$ cat src/rtl/lmt01_pkg.sv
// Shared definitions for the LMT01 pulse-count transmitter.
//   - FSM state encoding
//   - default timing (128 MHz clock: 800/800-cycle pulses, 100 ms frame)
//   - count limit and temperature-to-count conversion constants/helper
package lmt01_pkg;

    typedef enum logic [1:0] {
        ST_IDLE = 2'd0,
        ST_HIGH = 2'd1,
        ST_LOW  = 2'd2,
        ST_GAP  = 2'd3
    } lmt01_state_e;

    localparam int unsigned DEF_CNT_W     = 12;
    localparam int unsigned DEF_PULSE_HI  = 800;
    localparam int unsigned DEF_PULSE_LO  = 800;
    localparam int unsigned DEF_FRAME_CYC = 12800000;

    localparam int unsigned CNT_MAX = (1 << DEF_CNT_W) - 1;

    localparam int unsigned TEMP_OFFSET = 50;
    localparam int unsigned TEMP_SCALE  = 16;

    // Unsaturated pulse count for temperature t; caller clamps to its width.
    function automatic int unsigned temp_to_count(input logic [7:0] t);
        return (32'(t) + TEMP_OFFSET) * TEMP_SCALE;
    endfunction

endpackage

$ cat src/rtl/lmt01_pulse_gen_timer.sv
// lmt01_pulse_timer: loadable down-counter used to time HIGH and LOW phases.
// Ports:
//   clk          rising-edge clock
//   reset_count  synchronous active-low reset
//   load_i       load load_val_i this cycle
//   load_val_i   value loaded (phase length minus one)
//   done_o       counter has reached zero
module lmt01_pulse_timer
    import lmt01_pkg::*;
#(
    parameter int unsigned W = 10
) (
    input  logic         clk,
    input  logic         reset_count,
    input  logic         load_i,
    input  logic [W-1:0] load_val_i,
    output logic         done_o
);

    logic [W-1:0] cnt_q;
    logic [W-1:0] cnt_d;

    always_comb begin
        cnt_d = cnt_q;
        if (load_i) begin
            cnt_d = load_val_i;
        end else if (cnt_q != '0) begin
            cnt_d = cnt_q - W'(1);
        end
    end

    always_ff @(posedge clk) begin
        if (!reset_count) begin
            cnt_q <= '0;
        end else begin
            cnt_q <= cnt_d;
        end
    end

    assign done_o = (cnt_q == '0);

endmodule

$ cat src/rtl/lmt01_pulse_gen.sv
// lmt01_pulse_gen: transmitter side of the LMT01 single-wire pulse-count
// protocol. Each frame emits a burst of N pulses on pulse_o, then holds the
// line low until FRAME_CYC cycles after the burst started.
// Build option: LMT01_TEMP_IN_EN -- cnt_i[7:0] is a temperature t and the
// stored count becomes min((t+50)*16, 2^CNT_W-1).
// Ports:
//   clk            rising-edge clock
//   reset_count    synchronous active-low reset
//   enable_i       run frames while high
//   cnt_i          requested pulse count (or temperature, see above)
//   cnt_valid_i    cnt_i valid
//   cnt_ready_o    pending slot empty
//   pulse_o        LMT01 line (registered)
//   frame_start_o  one-cycle strobe at frame begin
//   frame_done_o   one-cycle strobe on last frame cycle
//   busy_o         FSM not idle
module lmt01_pulse_gen
    import lmt01_pkg::*;
#(
    parameter int unsigned CNT_W     = DEF_CNT_W,
    parameter int unsigned PULSE_HI  = DEF_PULSE_HI,
    parameter int unsigned PULSE_LO  = DEF_PULSE_LO,
    parameter int unsigned FRAME_CYC = DEF_FRAME_CYC
) (
    input  logic             clk,
    input  logic             reset_count,
    input  logic             enable_i,
    input  logic [CNT_W-1:0] cnt_i,
    input  logic             cnt_valid_i,
    output logic             cnt_ready_o,
    output logic             pulse_o,
    output logic             frame_start_o,
    output logic             frame_done_o,
    output logic             busy_o
);

    localparam int unsigned TMR_MAX = (PULSE_HI > PULSE_LO) ? PULSE_HI : PULSE_LO;
    localparam int unsigned TW      = (TMR_MAX > 1) ? $clog2(TMR_MAX) : 1;
    localparam int unsigned FT_W    = (FRAME_CYC > 1) ? $clog2(FRAME_CYC) : 1;

    localparam logic [TW-1:0]   HI_LOAD = TW'(PULSE_HI - 1);
    localparam logic [TW-1:0]   LO_LOAD = TW'(PULSE_LO - 1);
    localparam logic [FT_W-1:0] FT_LAST = FT_W'(FRAME_CYC - 1);

    lmt01_state_e     state_q, state_d;
    logic [CNT_W-1:0] pend_q, pend_d;
    logic             pend_full_q, pend_full_d;
    logic [CNT_W-1:0] act_q, act_d;
    logic [CNT_W-1:0] pc_q, pc_d;
    logic [FT_W-1:0]  ft_q, ft_d;
    logic             pulse_q, pulse_d;
    logic             frame_start_q, frame_start_d;
    logic             frame_done_q, frame_done_d;
    logic             busy_q, busy_d;

    logic             accept;
    logic             start_frame;
    logic             tmr_load;
    logic [TW-1:0]    tmr_val;
    logic             tmr_done;
    logic [CNT_W-1:0] cnt_conv;

`ifdef LMT01_TEMP_IN_EN
    localparam int unsigned CNT_LIM = (1 << CNT_W) - 1;
    int unsigned temp_cnt;
    logic        unused_cnt_hi;

    assign unused_cnt_hi = ^cnt_i[CNT_W-1:8];

    always_comb begin
        temp_cnt = temp_to_count(cnt_i[7:0]);
        if (temp_cnt > CNT_LIM) begin
            cnt_conv = '1;
        end else begin
            cnt_conv = temp_cnt[CNT_W-1:0];
        end
    end
`else
    assign cnt_conv = cnt_i;
`endif

    lmt01_pulse_timer #(.W(TW)) u_timer (
        .clk         (clk),
        .reset_count (reset_count),
        .load_i      (tmr_load),
        .load_val_i  (tmr_val),
        .done_o      (tmr_done)
    );

    always_comb begin
        state_d       = state_q;
        act_d         = act_q;
        pc_d          = pc_q;
        tmr_load      = 1'b0;
        tmr_val       = '0;
        frame_done_d  = 1'b0;
        frame_start_d = 1'b0;
        start_frame   = 1'b0;
        accept        = cnt_valid_i && !pend_full_q;

        case (state_q)
            ST_IDLE: begin
                if (enable_i) begin
                    start_frame = 1'b1;
                end
            end
            ST_HIGH: begin
                if (!enable_i) begin
                    state_d = ST_IDLE;
                end else if (tmr_done) begin
                    state_d  = ST_LOW;
                    pc_d     = pc_q + CNT_W'(1);
                    tmr_load = 1'b1;
                    tmr_val  = LO_LOAD;
                end
            end
            ST_LOW: begin
                if (!enable_i) begin
                    state_d = ST_IDLE;
                end else if (tmr_done) begin
                    if (pc_q == act_q) begin
                        state_d = ST_GAP;
                    end else begin
                        state_d  = ST_HIGH;
                        tmr_load = 1'b1;
                        tmr_val  = HI_LOAD;
                    end
                end
            end
            ST_GAP: begin
                // A completed frame reports done even if enable falls on
                // its last cycle; only earlier drops are silent aborts.
                if (ft_q == FT_LAST) begin
                    frame_done_d = 1'b1;
                    if (enable_i) begin
                        start_frame = 1'b1;
                    end else begin
                        state_d = ST_IDLE;
                    end
                end else if (!enable_i) begin
                    state_d = ST_IDLE;
                end
            end
            default: state_d = ST_IDLE;
        endcase

        // Pending value (if any) becomes the active count; otherwise the
        // previous count repeats.
        if (start_frame) begin
            frame_start_d = 1'b1;
            pc_d          = '0;
            act_d         = pend_full_q ? pend_q : act_q;
            if (act_d == '0) begin
                state_d = ST_GAP;
            end else begin
                state_d  = ST_HIGH;
                tmr_load = 1'b1;
                tmr_val  = HI_LOAD;
            end
        end

        pend_full_d = accept || (pend_full_q && !start_frame);
        pend_d      = accept ? cnt_conv : pend_q;

        if (start_frame) begin
            ft_d = '0;
        end else if (state_q != ST_IDLE && ft_q != FT_LAST) begin
            ft_d = ft_q + FT_W'(1);
        end else begin
            ft_d = ft_q;
        end

        // The line trails the state by one cycle, so the first rise lands
        // the cycle after the frame_start_o strobe.
        pulse_d = (state_q == ST_HIGH) && enable_i;
        busy_d  = (state_d != ST_IDLE);
    end

    always_ff @(posedge clk) begin
        if (!reset_count) begin
            state_q       <= ST_IDLE;
            pend_q        <= '0;
            pend_full_q   <= 1'b0;
            act_q         <= '0;
            pc_q          <= '0;
            ft_q          <= '0;
            pulse_q       <= 1'b0;
            frame_start_q <= 1'b0;
            frame_done_q  <= 1'b0;
            busy_q        <= 1'b0;
        end else begin
            state_q       <= state_d;
            pend_q        <= pend_d;
            pend_full_q   <= pend_full_d;
            act_q         <= act_d;
            pc_q          <= pc_d;
            ft_q          <= ft_d;
            pulse_q       <= pulse_d;
            frame_start_q <= frame_start_d;
            frame_done_q  <= frame_done_d;
            busy_q        <= busy_d;
        end
    end

    assign cnt_ready_o   = !pend_full_q;
    assign pulse_o       = pulse_q;
    assign frame_start_o = frame_start_q;
    assign frame_done_o  = frame_done_q;
    assign busy_o        = busy_q;

endmodule

$ cat config.mk
export PLATFORM = ihp-sg13g2
export DESIGN_NAME = lmt01_pulse_gen
export DESIGN_NICKNAME = d
export VERILOG_FILES = /design/src/rtl/lmt01_pkg.sv /design/src/rtl/lmt01_pulse_gen_timer.sv /design/src/rtl/lmt01_pulse_gen.sv
export SDC_FILE = /design/constraint.sdc
export NUM_CORES = 1
export LEC_CHECK = 0
export BUFFER_PORTS_ARGS = -buffer_cell sg13g2_buf_1
export CORE_MARGIN = 17
export CORE_UTILIZATION = 50
export CTS_BUF_LIST = sg13g2_buf_8
export DETAILED_ROUTE_END_ITERATION = 10
export GPL_TIMING_DRIVEN = 0
export PLACE_DENSITY = 0.68
export SETUP_SLACK_MARGIN = 0.05
export SYNTH_ARGS = -nofsm -noshare
export SYNTH_HDL_FRONTEND = slang
export SYNTH_SLANG_ARGS = --single-unit
$ cat constraint.sdc
create_clock -name clk -period 1.4 [get_ports clk]
set_input_delay 0.07 -clock clk [delete_from_list [all_inputs] [get_ports clk]]
set_output_delay 0.07 -clock clk [all_outputs]
set_load 0.03 [all_outputs]
==> results of run 1 <==
-- per-layer routing --
| metal | wire (um) | GRT usage (%) | share of wire, % |
|---|---|---|---|
| Metal5 | 0 | 0 | 0 |
| Metal4 | 382 | 0.257 | 2.6 |
| Metal3 | 6240 | 12.5 | 43 |
| Metal2 | 7960 | 19.9 | 55 |
-- sequential cells by signal (all words and copies together), names as in the netlist --
name and flops:
ft_q 24, act_q 12, pc_q 12, pend_q 12
u_timer.cnt_q 10, state_q 2, busy_o 1, frame_done_o 1
frame_start_o 1, pend_full_q 1, pulse_o 1
-- repair_timing --
item | in CTS | in global routing
setup buffers | 20 | 30
setup endpoints to repair | 54 | 58
gates resized for setup | 42 | 52
hold endpoints to repair | 4 | 0
pin swaps | 9 | 36
hold buffers | 4 | 0
-- synthesized netlist by cell type --
library cell / instances / area [um^2]
a21o_1: 1 / 12.7
a21oi_1: 17 / 154
a21oi_2: 2 / 29.0
a221oi_1: 16 / 232
and2_1: 34 / 308
and3_1: 7 / 88.9
and4_1: 6 / 87.1
buf_1: 17 / 123
buf_2: 13 / 118
buf_4: 3 / 43.5
buf_8: 2 / 47.2
dfrbpq_1: 77 / 3770
inv_1: 9 / 49.0
mux2_1: 13 / 236
nand2_1: 30 / 218
nand2b_1: 18 / 163
nand3_1: 23 / 209
nand3b_1: 1 / 12.7
nand4_1: 19 / 207
nor2_1: 9 / 65.3
nor2_2: 2 / 21.8
nor2b_1: 3 / 27.2
nor3_1: 27 / 245
nor3_2: 1 / 16.3
nor4_1: 11 / 120
nor4_2: 5 / 109
o21ai_1: 20 / 181
or2_1: 4 / 36.3
or3_1: 16 / 203
or4_1: 3 / 43.5
tiehi: 1 / 7.26
xnor2_1: 3 / 43.5
xor2_1: 33 / 479
-- final cells by class --
type	count	area, um^2
Buffer	35	392
Clock buffer	17	401
Clock inverter	3	16.3
Fill cell	725	4970
Inverter	9	49.0
Multi-Input combinational cell	324	3750
Sequential cell	77	3800
Tie cell	77	559
Timing Repair Buffer	94	1050
-- critical path, cell delays in order (launching register included) --
cell and delay [ps]:
dfrbpq_2 200, nand4_1 150, buf_4 130, nor4_2 140, nand4_1 120, buf_4 120
a21oi_2 110, buf_2 120, buf_8 80, mux2_1 150
-- cells by family after synthesis --
kind of cell,after synthesis
XOR/XNOR,36
multiplexers,13
AND/OR/NAND/NOR,219
flip-flops,77
buffers and inverters,44
AO/OA/AOI/OAI,56
other,1
-- where the power goes --
part | switching, W | internal [W] | total [W]
Sequential | 0.0000827 | 0.00319 | 0.00327
Combinational | 0.000500 | 0.000458 | 0.000958
Clock | 0.000586 | 0.000889 | 0.00148
-- path summary, 6_finish.rpt --
check / slack (ps) / startpoint / endpoint
min: 10 / cnt_i[4] / pend_q[4]
max reg2reg: -40 / ft_q[3] / act_q[1]
min reg2reg: 320 / pend_q[5] / pend_q[5]
max: -40 / ft_q[3] / act_q[1]
-- metrics by stage --
| step | hold WS (ps) | std cells | cell area [um^2] | TNS [ps] | total power, W |
|---|---|---|---|---|---|
| 6_report | 12.5 | 636 | 10000 | -249 | 0.00571 |
| 5_1_grt | 7.73 | 636 | 10000 | -2100 | 0.00594 |
| 4_1_cts | 0.492 | 608 | 9440 | -8.63 | 0.00565 |
| 3_5_place_dp | 240 | 564 | 8570 | -7210 | 0.00411 |
| 3_3_place_gp | 236 | 540 | 8390 | -284 | 0.00407 |
| 2_1_floorplan | 176 | 522 | 8260 | 0 | 0.00391 |
==> reports/results.ini, run 1 <==
[worst_hold_path]
min_path_cells=3
hold_path.class=input pin to flip-flop

[clock_network]
clkSlewWorstSetupHoldPaths_ps=30
numCtsBuffers=17
cts_tree=done
cts.sinks=77
clk_latency_ps=230
htree_levels=4
cts_root_buf=buf_8
clockBufferDepth=2

[grt]
antenna_found_initial=0
grt_pass1_wl_um=22600
grt_remaining_overflow=0
grt_max_degree=17
track_usage_pct=7.94
grt_pass1_vias=3648

[power]
power_leakage_nw=375
p_per_area_nw_per_um2=570
worst_ir_drop_vdd_uv=8630

[worst_setup_path]
worstPathRequired_ps=1510
cp_max_fo=4
r2r_cells=9
worstPathArrival_ps=1550
cp-end-kind=flip-flop
critical_path_class=flip-flop to flip-flop
startpoint_type=flip-flop

[finish]
final_util_pct=66.8
layout_common_cells=82 x buf_1, 77 x tiehi, 61 x dfrbpq_1
drive_above_1_share_pct=17.6
layout_commonest_cell=buf_1
fin_nets=651
n_antenna_cell=0
area_growth_pct=29.8

[detailed_routing]
vias=3707
via_per_inst=5.83
wire_per_inst_um=22.9
finalWirelength_um=14600
route.detailed.drc=0
antenna_left=0
drt_first_pass_iters=4
drtIter0Drc=170

[placed_design]
port-buffer-count=18
hpwlAfterDp_um=10000
gp_congestion=0.490
preCtsSetupSlack_ps=-381

[timing]
slew_violations=0
worst_pin_slew_ps=270
slew-limit-headroom_pct=89.2
drv_fanout=1
rsz0062_at_grt=true
post-route-min-period_ps=1440
finalHoldViolations=0
timing.final.crit_share_pct=103
fin_skew_ps=4.49
max_freq_ghz=0.696
finalSetupViolCount=13
setup_slack_ps=-37.6

[synthesis]
avgSynthCellArea_um2=17.3
ys_seq_area_share_pct=48.9
synth_comb_area_leader=simple AND/OR/NAND/NOR gates
ys_types=33
synth_area_um2=7710
synth_compound_area_share_pct=7.91
synth_xor_area_share_pct=6.78
yosysWarnings=1
synth_mux_area_share_pct=3.06
synth-simple-area-share_pct=28.3
syn_inst=446
ys_ff_latch=77

[floorplanning]
die_w_um=158
io_pins=21
core.rowCount=32
die_h_um=158
core_um2=15000
dieArea_um2=25000
initial_core_util_pct=51.5
num_tap_cells=0

[run_status]
outcome=complete, but fails checks
violations=fanout limit, setup timing

[flow_run]
cap_violations=0

No activity file was read; power rests on OpenSTA's default activity.
==> run 2, diff against run 1 <==
--- a/config.mk
+++ b/config.mk
@@ -5,13 +5,14 @@
 export SDC_FILE = /design/constraint.sdc
 export NUM_CORES = 1
 export LEC_CHECK = 0
+export ABC_AREA = 1
 export BUFFER_PORTS_ARGS = -buffer_cell sg13g2_buf_1
 export CORE_MARGIN = 17
 export CORE_UTILIZATION = 50
 export CTS_BUF_LIST = sg13g2_buf_8
 export DETAILED_ROUTE_END_ITERATION = 10
 export GPL_TIMING_DRIVEN = 0
-export PLACE_DENSITY = 0.68
+export PLACE_DENSITY = 0.69
 export SETUP_SLACK_MARGIN = 0.05
 export SYNTH_ARGS = -nofsm -noshare
 export SYNTH_HDL_FRONTEND = slang
==> run 2 against run 1 <==
The flow still finishes with violations (fanout limit, setup timing). Synthesized cell count is 2.7% higher. Maximum frequency fell by 22%. Cell count increased by 17%. Register-to-register slack worse by 410 ps. Global-route usage grew 1.6 points. Critical path depth rose by 8. Core utilization grew 12 points. Cell area grew 5.8%. Count of clock-buffer cells in the layout unchanged.
==> reports/results.ini, run 2 <==
[detailed_routing]
drtIter0Drc=298  ; +75%
drt_first_pass_iters=4  ; unchanged
antenna_left=0  ; unchanged
wire_per_inst_um=21.6  ; -5.9%
route.detailed.drc=0  ; unchanged
finalWirelength_um=16000  ; +9.7%
via_per_inst=5.26  ; -9.7%
vias=3899  ; +5.2%

[timing]
finalSetupViolCount=62  ; +49
setup_slack_ps=-448  ; -410 ps
timing.final.crit_share_pct=132  ; +29 points
rsz0062_at_grt=true
max_freq_ghz=0.541  ; -22%
setup-tns-final_ps=-18930  ; -18,680 ps
post-route-min-period_ps=1850  ; +410 ps
slew_violations=0  ; unchanged
finalHoldViolations=0  ; unchanged
slew-limit-headroom_pct=90.2  ; +1.0 points
drv_fanout=1  ; unchanged
fin_skew_ps=6.52  ; +2.03 ps
worst_pin_slew_ps=245  ; -25.7 ps

[grt]
track_usage_pct=9.52  ; +1.6 points
grt_pass1_vias=4074  ; +12%
grt_remaining_overflow=0  ; unchanged
antenna_found_initial=0  ; unchanged
grt_pass1_wl_um=25300  ; +12%
grt_max_degree=17  ; unchanged

[placed_design]
postPlaceCellArea_um2=8150  ; -4.9%
gp_congestion=0.439  ; -11%
port-buffer-count=19  ; +1
hpwlAfterDp_um=9030  ; -9.9%

[synthesis]
syn_inst=458  ; +2.7%
synth_area_um2=7010  ; -9.0%
yosysMostFrequentCell=dfrbpq_1
synth.largest_area_cell=dfrbpq_1
ys_ff_latch=77  ; unchanged
yosysWarnings=1  ; unchanged
avgSynthCellArea_um2=15.3  ; -11%
ys_seq_area_share_pct=53.8  ; +4.8 points
ys_top_cells_by_area=dfrbpq_1 54%, nand2_1 6.3%, nor3_1 5.2%, inv_1 5.0%, a21oi_1 4.7%
synth_ff_type=dfrbpq_1
yosys-top-cells-count=77 x dfrbpq_1, 64 x inv_1, 61 x nand2_1
ys_types=29  ; -12%
synth_top_area_share_pct=53.8  ; +4.8 points

[worst_setup_path]
startpoint_type=flip-flop
critical_path_class=flip-flop to flip-flop
worstPathArrival_ps=1960  ; +410 ps
cpMostUsedCell=nor2_2
cp-end-kind=flip-flop
slowest_delay_ps=190  ; about the same
worstPathRequired_ps=1510  ; about the same
cp_max_fo=3  ; -1
crit_path_top_delay_cell=dfrbpq_2
crit_chain=nor3_2, nand3b_1, nor2_2, nand2b_2, nor2_2, nand2_2, buf_2, nor2_2, nand3_1, buf_4, nor2_2, nand2_2, nor2_2, nand2_2, nor2_2, buf_1, nor3_1

[power]
power_leakage_nw=261  ; -30%
p_per_area_nw_per_um2=590  ; +3.5%
worst_ir_drop_vdd_uv=9310  ; +7.9%

[finish]
layout_common_cells=145 x buf_1, 77 x tiehi, 66 x inv_1
drive_above_1_share_pct=26.5  ; +8.8 points
fin_nets=744  ; +14%
n_antenna_cell=0  ; unchanged
area_growth_pct=50.9
largest_reg_flops=24  ; unchanged
layout_commonest_cell=buf_1
final_cell_area_um2=10600  ; +5.8%
largest_register=ft_q
final_util_pct=79.1  ; +12 points

[clock_network]
cts.sinks=77  ; unchanged
cts_tree=done
clk_latency_ps=230  ; about the same
clkSlewWorstSetupHoldPaths_ps=30  ; about the same
cts_hold_buf=0  ; -4
numCtsBuffers=17  ; unchanged
htree_levels=4  ; unchanged
cts_root_buf=buf_8
clockBufferDepth=2  ; unchanged

[floorplanning]
initial_core_util_pct=52.4  ; +0.92 points
core_um2=13400  ; -11%
num_tap_cells=0  ; unchanged
core.rowCount=30  ; -6.3%
die_h_um=152  ; -3.6%
dieArea_um2=23200  ; -7.1%
die_w_um=152  ; -3.6%
io_pins=21  ; unchanged

[run_status]
violations=fanout limit, setup timing
outcome=complete, but fails checks

[flow_run]
cap_violations=0  ; unchanged

[worst_hold_path]
hold_path.class=input pin to flip-flop

==> run 2: power by group <==
part / internal (W) / switching (W) / total, W
Sequential: 0.00321 / 0.0000767 / 0.00329
Clock: 0.000916 / 0.000646 / 0.00156
Combinational: 0.000721 / 0.000680 / 0.00140
==> run 2: layout make-up <==
cell class | instances | area [um^2]
repair buffers | 176 | 1870
multi-input cells | 302 | 3240
flip-flops and latches | 77 | 3800
tie cells | 77 | 559
clock buffers | 17 | 401
fillers | 503 | 2800
plain buffers | 13 | 258
clock inverters | 15 | 81.6
inverters | 64 | 383
==> run 2: worst paths after layout <==
path | start | to | slack, ps | cells past startpoint
min | cnt_i[5] | pend_q[5] | 40 | 3
min reg2reg | pend_q[5] | pend_q[5] | 290 | 2
max | u_timer.cnt_q[1] | pc_q[4] | -450 | 17
max reg2reg | u_timer.cnt_q[1] | pc_q[4] | -450 | 17
==> run 2: layer usage <==
layer / up-vias / global-route usage (%) / wire length (um)
Metal5: - / 0 / 0
Metal4: 0 / 1.21 / 1030
Metal3: 130 / 12.9 / 5950
Metal2: 1738 / 25.7 / 9000
Metal1: 2031 / - / -
==> run 2: critical path: cells and delay by family (launching register included) <==
| kind | cells | cell delay [ps] |
|---|---|---|
| buffers and inverters | 3 | 280 |
| flip-flops | 1 | 190 |
| AND/OR/NAND/NOR | 14 | 1250 |
==> run 2: repair_timing <==
item / 4_1_cts / 5_1_grt
endpoints found under the setup margin: 72 / 74
pin swaps: 38 / 38
setup buffers: 168 / 34
gates resized for setup: 104 / 54
==> run 2: per-stage QoR <==
stage	power (W)	hold slack, ps	instances	setup slack [ps]
5_1_grt	0.00649	29.9	741	-609
2_1_floorplan	0.00379	173	534	-177
3_3_place_gp	0.00391	276	553	-484
4_1_cts	0.00599	28.0	746	-264
6_report	0.00625	42.8	741	-448
3_5_place_dp	0.00396	272	566	-1170
==> run 2: logic make-up after synthesis <==
| kind of cell | count (synthesis) | share of synthesized area, % |
|---|---|---|
| AND/OR/NAND/NOR | 207 | 25.5 |
| buffers and inverters | 78 | 6.70 |
| AO/OA/AOI/OAI | 77 | 10.2 |
| flip-flops | 77 | 53.8 |
| XOR/XNOR | 18 | 3.72 |
| other | 1 | 0.103 |
==> run 3, diff against run 2 <==
--- a/config.mk
+++ b/config.mk
@@ -8,11 +8,11 @@
 export ABC_AREA = 1
 export BUFFER_PORTS_ARGS = -buffer_cell sg13g2_buf_1
 export CORE_MARGIN = 17
-export CORE_UTILIZATION = 50
+export CORE_UTILIZATION = 60
 export CTS_BUF_LIST = sg13g2_buf_8
 export DETAILED_ROUTE_END_ITERATION = 10
 export GPL_TIMING_DRIVEN = 0
-export PLACE_DENSITY = 0.69
+export PLACE_DENSITY = 0.8
 export SETUP_SLACK_MARGIN = 0.05
 export SYNTH_ARGS = -nofsm -noshare
 export SYNTH_HDL_FRONTEND = slang
==> run 3 against run 2 <==
First-iteration DRC count rose to 2.8 times the previous value. Die area is 13% lower. Highest routed layer is now Metal5. Critical path depth increased by 2. The flow still finishes with violations (fanout limit, setup timing). Largest power group unchanged. Critical path type unchanged. Cell area rose by 1.6%. Non-clock buffer count increased by 18.
==> reports/results.ini, run 3 (synthesis results as in run 2) <==
[detailed_routing]
metal4_length_um=5400  ; +420%
route.detailed.drc=0  ; unchanged
routed.top_layer=Metal5
drt_first_pass_iters=7  ; +3
vias=5180  ; +33%
antenna_left=0  ; unchanged
wl_metal3_um=9300  ; +56%
finalWirelength_um=26800  ; +67%
drtIter0Drc=842  ; +180%
wire_per_inst_um=35.2  ; +63%
wl_metal2_um=11900  ; +32%
via_per_inst=6.82  ; +30%

[finish]
n_antenna_cell=0  ; unchanged
n_fill_cell=200  ; -60%
fin_nets=762  ; +2.4%
layout_commonest_cell=buf_1
final_util_pct=94.5  ; +15 points
drive_above_1_share_pct=27.4  ; +0.95 points
area_growth_pct=53.3
largest_register=ft_q
final_cells=759  ; +2.4%
layout_common_cells=150 x buf_1, 77 x tiehi, 66 x inv_1
largest_reg_flops=24  ; unchanged

[clock_network]
htree_levels=4  ; unchanged
clockBufferDepth=2  ; unchanged
cts_root_buf=buf_8
clk_latency_ps=240  ; about the same
cts_tree=done
clkSlewWorstSetupHoldPaths_ps=40  ; about the same
numCtsBuffers=17  ; unchanged
cts.sinks=77  ; unchanged

[worst_hold_path]
hold_path.class=input pin to flip-flop

[timing]
finalHoldViolations=0  ; unchanged
fin_skew_ps=13.9  ; +7.38 ps
slew-limit-headroom_pct=87.3  ; -3.0 points
post-route-min-period_ps=2020  ; +175 ps
setup_slack_ps=-623  ; -175 ps
drv_fanout=1  ; unchanged
hold_slack_ps=58.1  ; +15.4 ps
worst_pin_slew_ps=319  ; +74.5 ps
finalSetupViolCount=62  ; unchanged
max_freq_ghz=0.494  ; -8.7%
timing.final.crit_share_pct=145  ; +13 points
slew_violations=0  ; unchanged
rsz0062_at_grt=true

[grt]
grt_max_degree=17  ; unchanged
grt_pass1_wl_um=30400  ; +20%
antenna_found_initial=0  ; unchanged
grt_pass1_vias=4342  ; +6.6%
grt_remaining_overflow=0  ; unchanged
track_usage_pct=13.8  ; +4.3 points

[worst_setup_path]
startpoint_type=flip-flop
critPathTopFamily=simple AND/OR/NAND/NOR gates
crit_chain=nand2_2, nor2b_2, buf_2, nand2_2, nor2_2, nand3_1, buf_1, nor2b_2, buf_2, nor2_2, buf_8, inv_8, nand3_1, buf_4, buf_4, nor2_2, buf_8, nand2b_1, o21ai_1
cp_max_fo=8  ; +5
cpMostUsedCell=nor2_2
critical_path_class=flip-flop to flip-flop
slowest_delay_ps=190  ; about the same
worstPathRequired_ps=1480  ; -30 ps
crit_path_top_delay_cell=dfrbpq_2
worstPathArrival_ps=2110  ; +150 ps
critPathBufInv=8  ; +5
cp-end-kind=flip-flop

[floorplanning]
die_w_um=142  ; -6.8%
io_pins=21  ; unchanged
die_h_um=142  ; -6.8%
initial_core_util_pct=61.6  ; +9.3 points
core.rowCount=28  ; -6.7%
num_tap_cells=0  ; unchanged
core_um2=11400  ; -15%
dieArea_um2=20200  ; -13%

[power]
pwr-share-comb_pct=22.7  ; +0.3 points
report.power.total_w=0.00644  ; +3.1%
clkPwrFrac_pct=26.1  ; +1.1 points
internal_power_w=0.00476  ; -1.7%
p_per_area_nw_per_um2=599  ; +1.5%
netSwitchingFraction_pct=26.0  ; +3.6 points
p_seq_share_pct=51.2  ; -1.4 points
p_switching_w=0.00168  ; +20%
power_leakage_nw=156  ; -40%
worst_ir_drop_vdd_uv=9440  ; +1.4%

[placed_design]
port-buffer-count=19  ; unchanged
gp_congestion=0.464  ; +5.8%
preCtsSetupSlack_ps=-1120  ; +47.8 ps
hpwlAfterDp_um=9270  ; +2.6%
dp.cells=566  ; unchanged

[run_status]
violations=fanout limit, setup timing
outcome=complete, but fails checks

[flow_run]
cap_violations=0  ; unchanged

## run 3: cell count changes in the layout (fill, tap and decap cells not counted), moves of 4 or more
cell | previous run | this run
a21oi_1 | 23 | 18
a21oi_2 | 13 | 18
buf_1 | 145 | 150
buf_2 | 19 | 28
buf_8 | 25 | 30
nor3_1 | 5 | 9
nor3_2 | 37 | 33
## run 3: cell type report
type                    instances  area [um^2]  share of cell area [%]
clock buffers                  17          401                    3.73
clock inverters                15         81.6                   0.759
plain buffers                  13          272                    2.53
repair buffers                194         2010                    18.7
flip-flops and latches         77         3800                    35.3
multi-input cells             302         3240                    30.1
tie cells                      77          559                    5.20
inverters                      64          394                    3.66
## run 3: final timing paths
path,startpoint,end,slack (ps),cells past startpoint
worst min-delay path,cnt_i[6],pend_q[6],60,3
worst max register to register,ft_q[1],act_q[8],-620,19
worst min register to register,pend_q[11],pend_q[11],320,2
worst max-delay path,ft_q[1],act_q[8],-620,19
## run 3: power by group through the flow
| stage | sequential [W] | combinational (W) | clock [W] |
|---|---|---|---|
| after global routing | 0.00330 | 0.00153 | 0.00175 |
| after global placement | 0.00329 | 0.000618 | 0 |
| final | 0.00330 | 0.00147 | 0.00168 |
| after detailed placement | 0.00330 | 0.000672 | 0 |
| after CTS | 0.00327 | 0.00104 | 0.00156 |
| after floorplan | 0.00328 | 0.000514 | 0 |
## run 3: stage by stage
stage / TNS, ps / instance area (um^2)
3_3_place_gp: -19240 / 8050
4_1_cts: -9220 / 10200
5_1_grt: -37960 / 10800
2_1_floorplan: -2940 / 7920
3_5_place_dp: -46820 / 8150
6_report: -31850 / 10800
## run 3: worst min-delay path, stage by stage
cell,delay (ps)
buf_1,50
o21ai_1,90
a21oi_1,40
## run 3: routing by layer
metal   up-vias  GRT usage, %
Metal5        -             0
Metal4       32          2.52
Metal3      662          17.0
Metal2     2425          38.8
Metal1     2061             -
## run 3: repair_timing
action / CTS / global route
endpoints found under the setup margin: 72 / 75
setup buffers: 166 / 55
pin swaps: 47 / 54
hold buffers: 0 / 0
gates resized for setup: 98 / 65
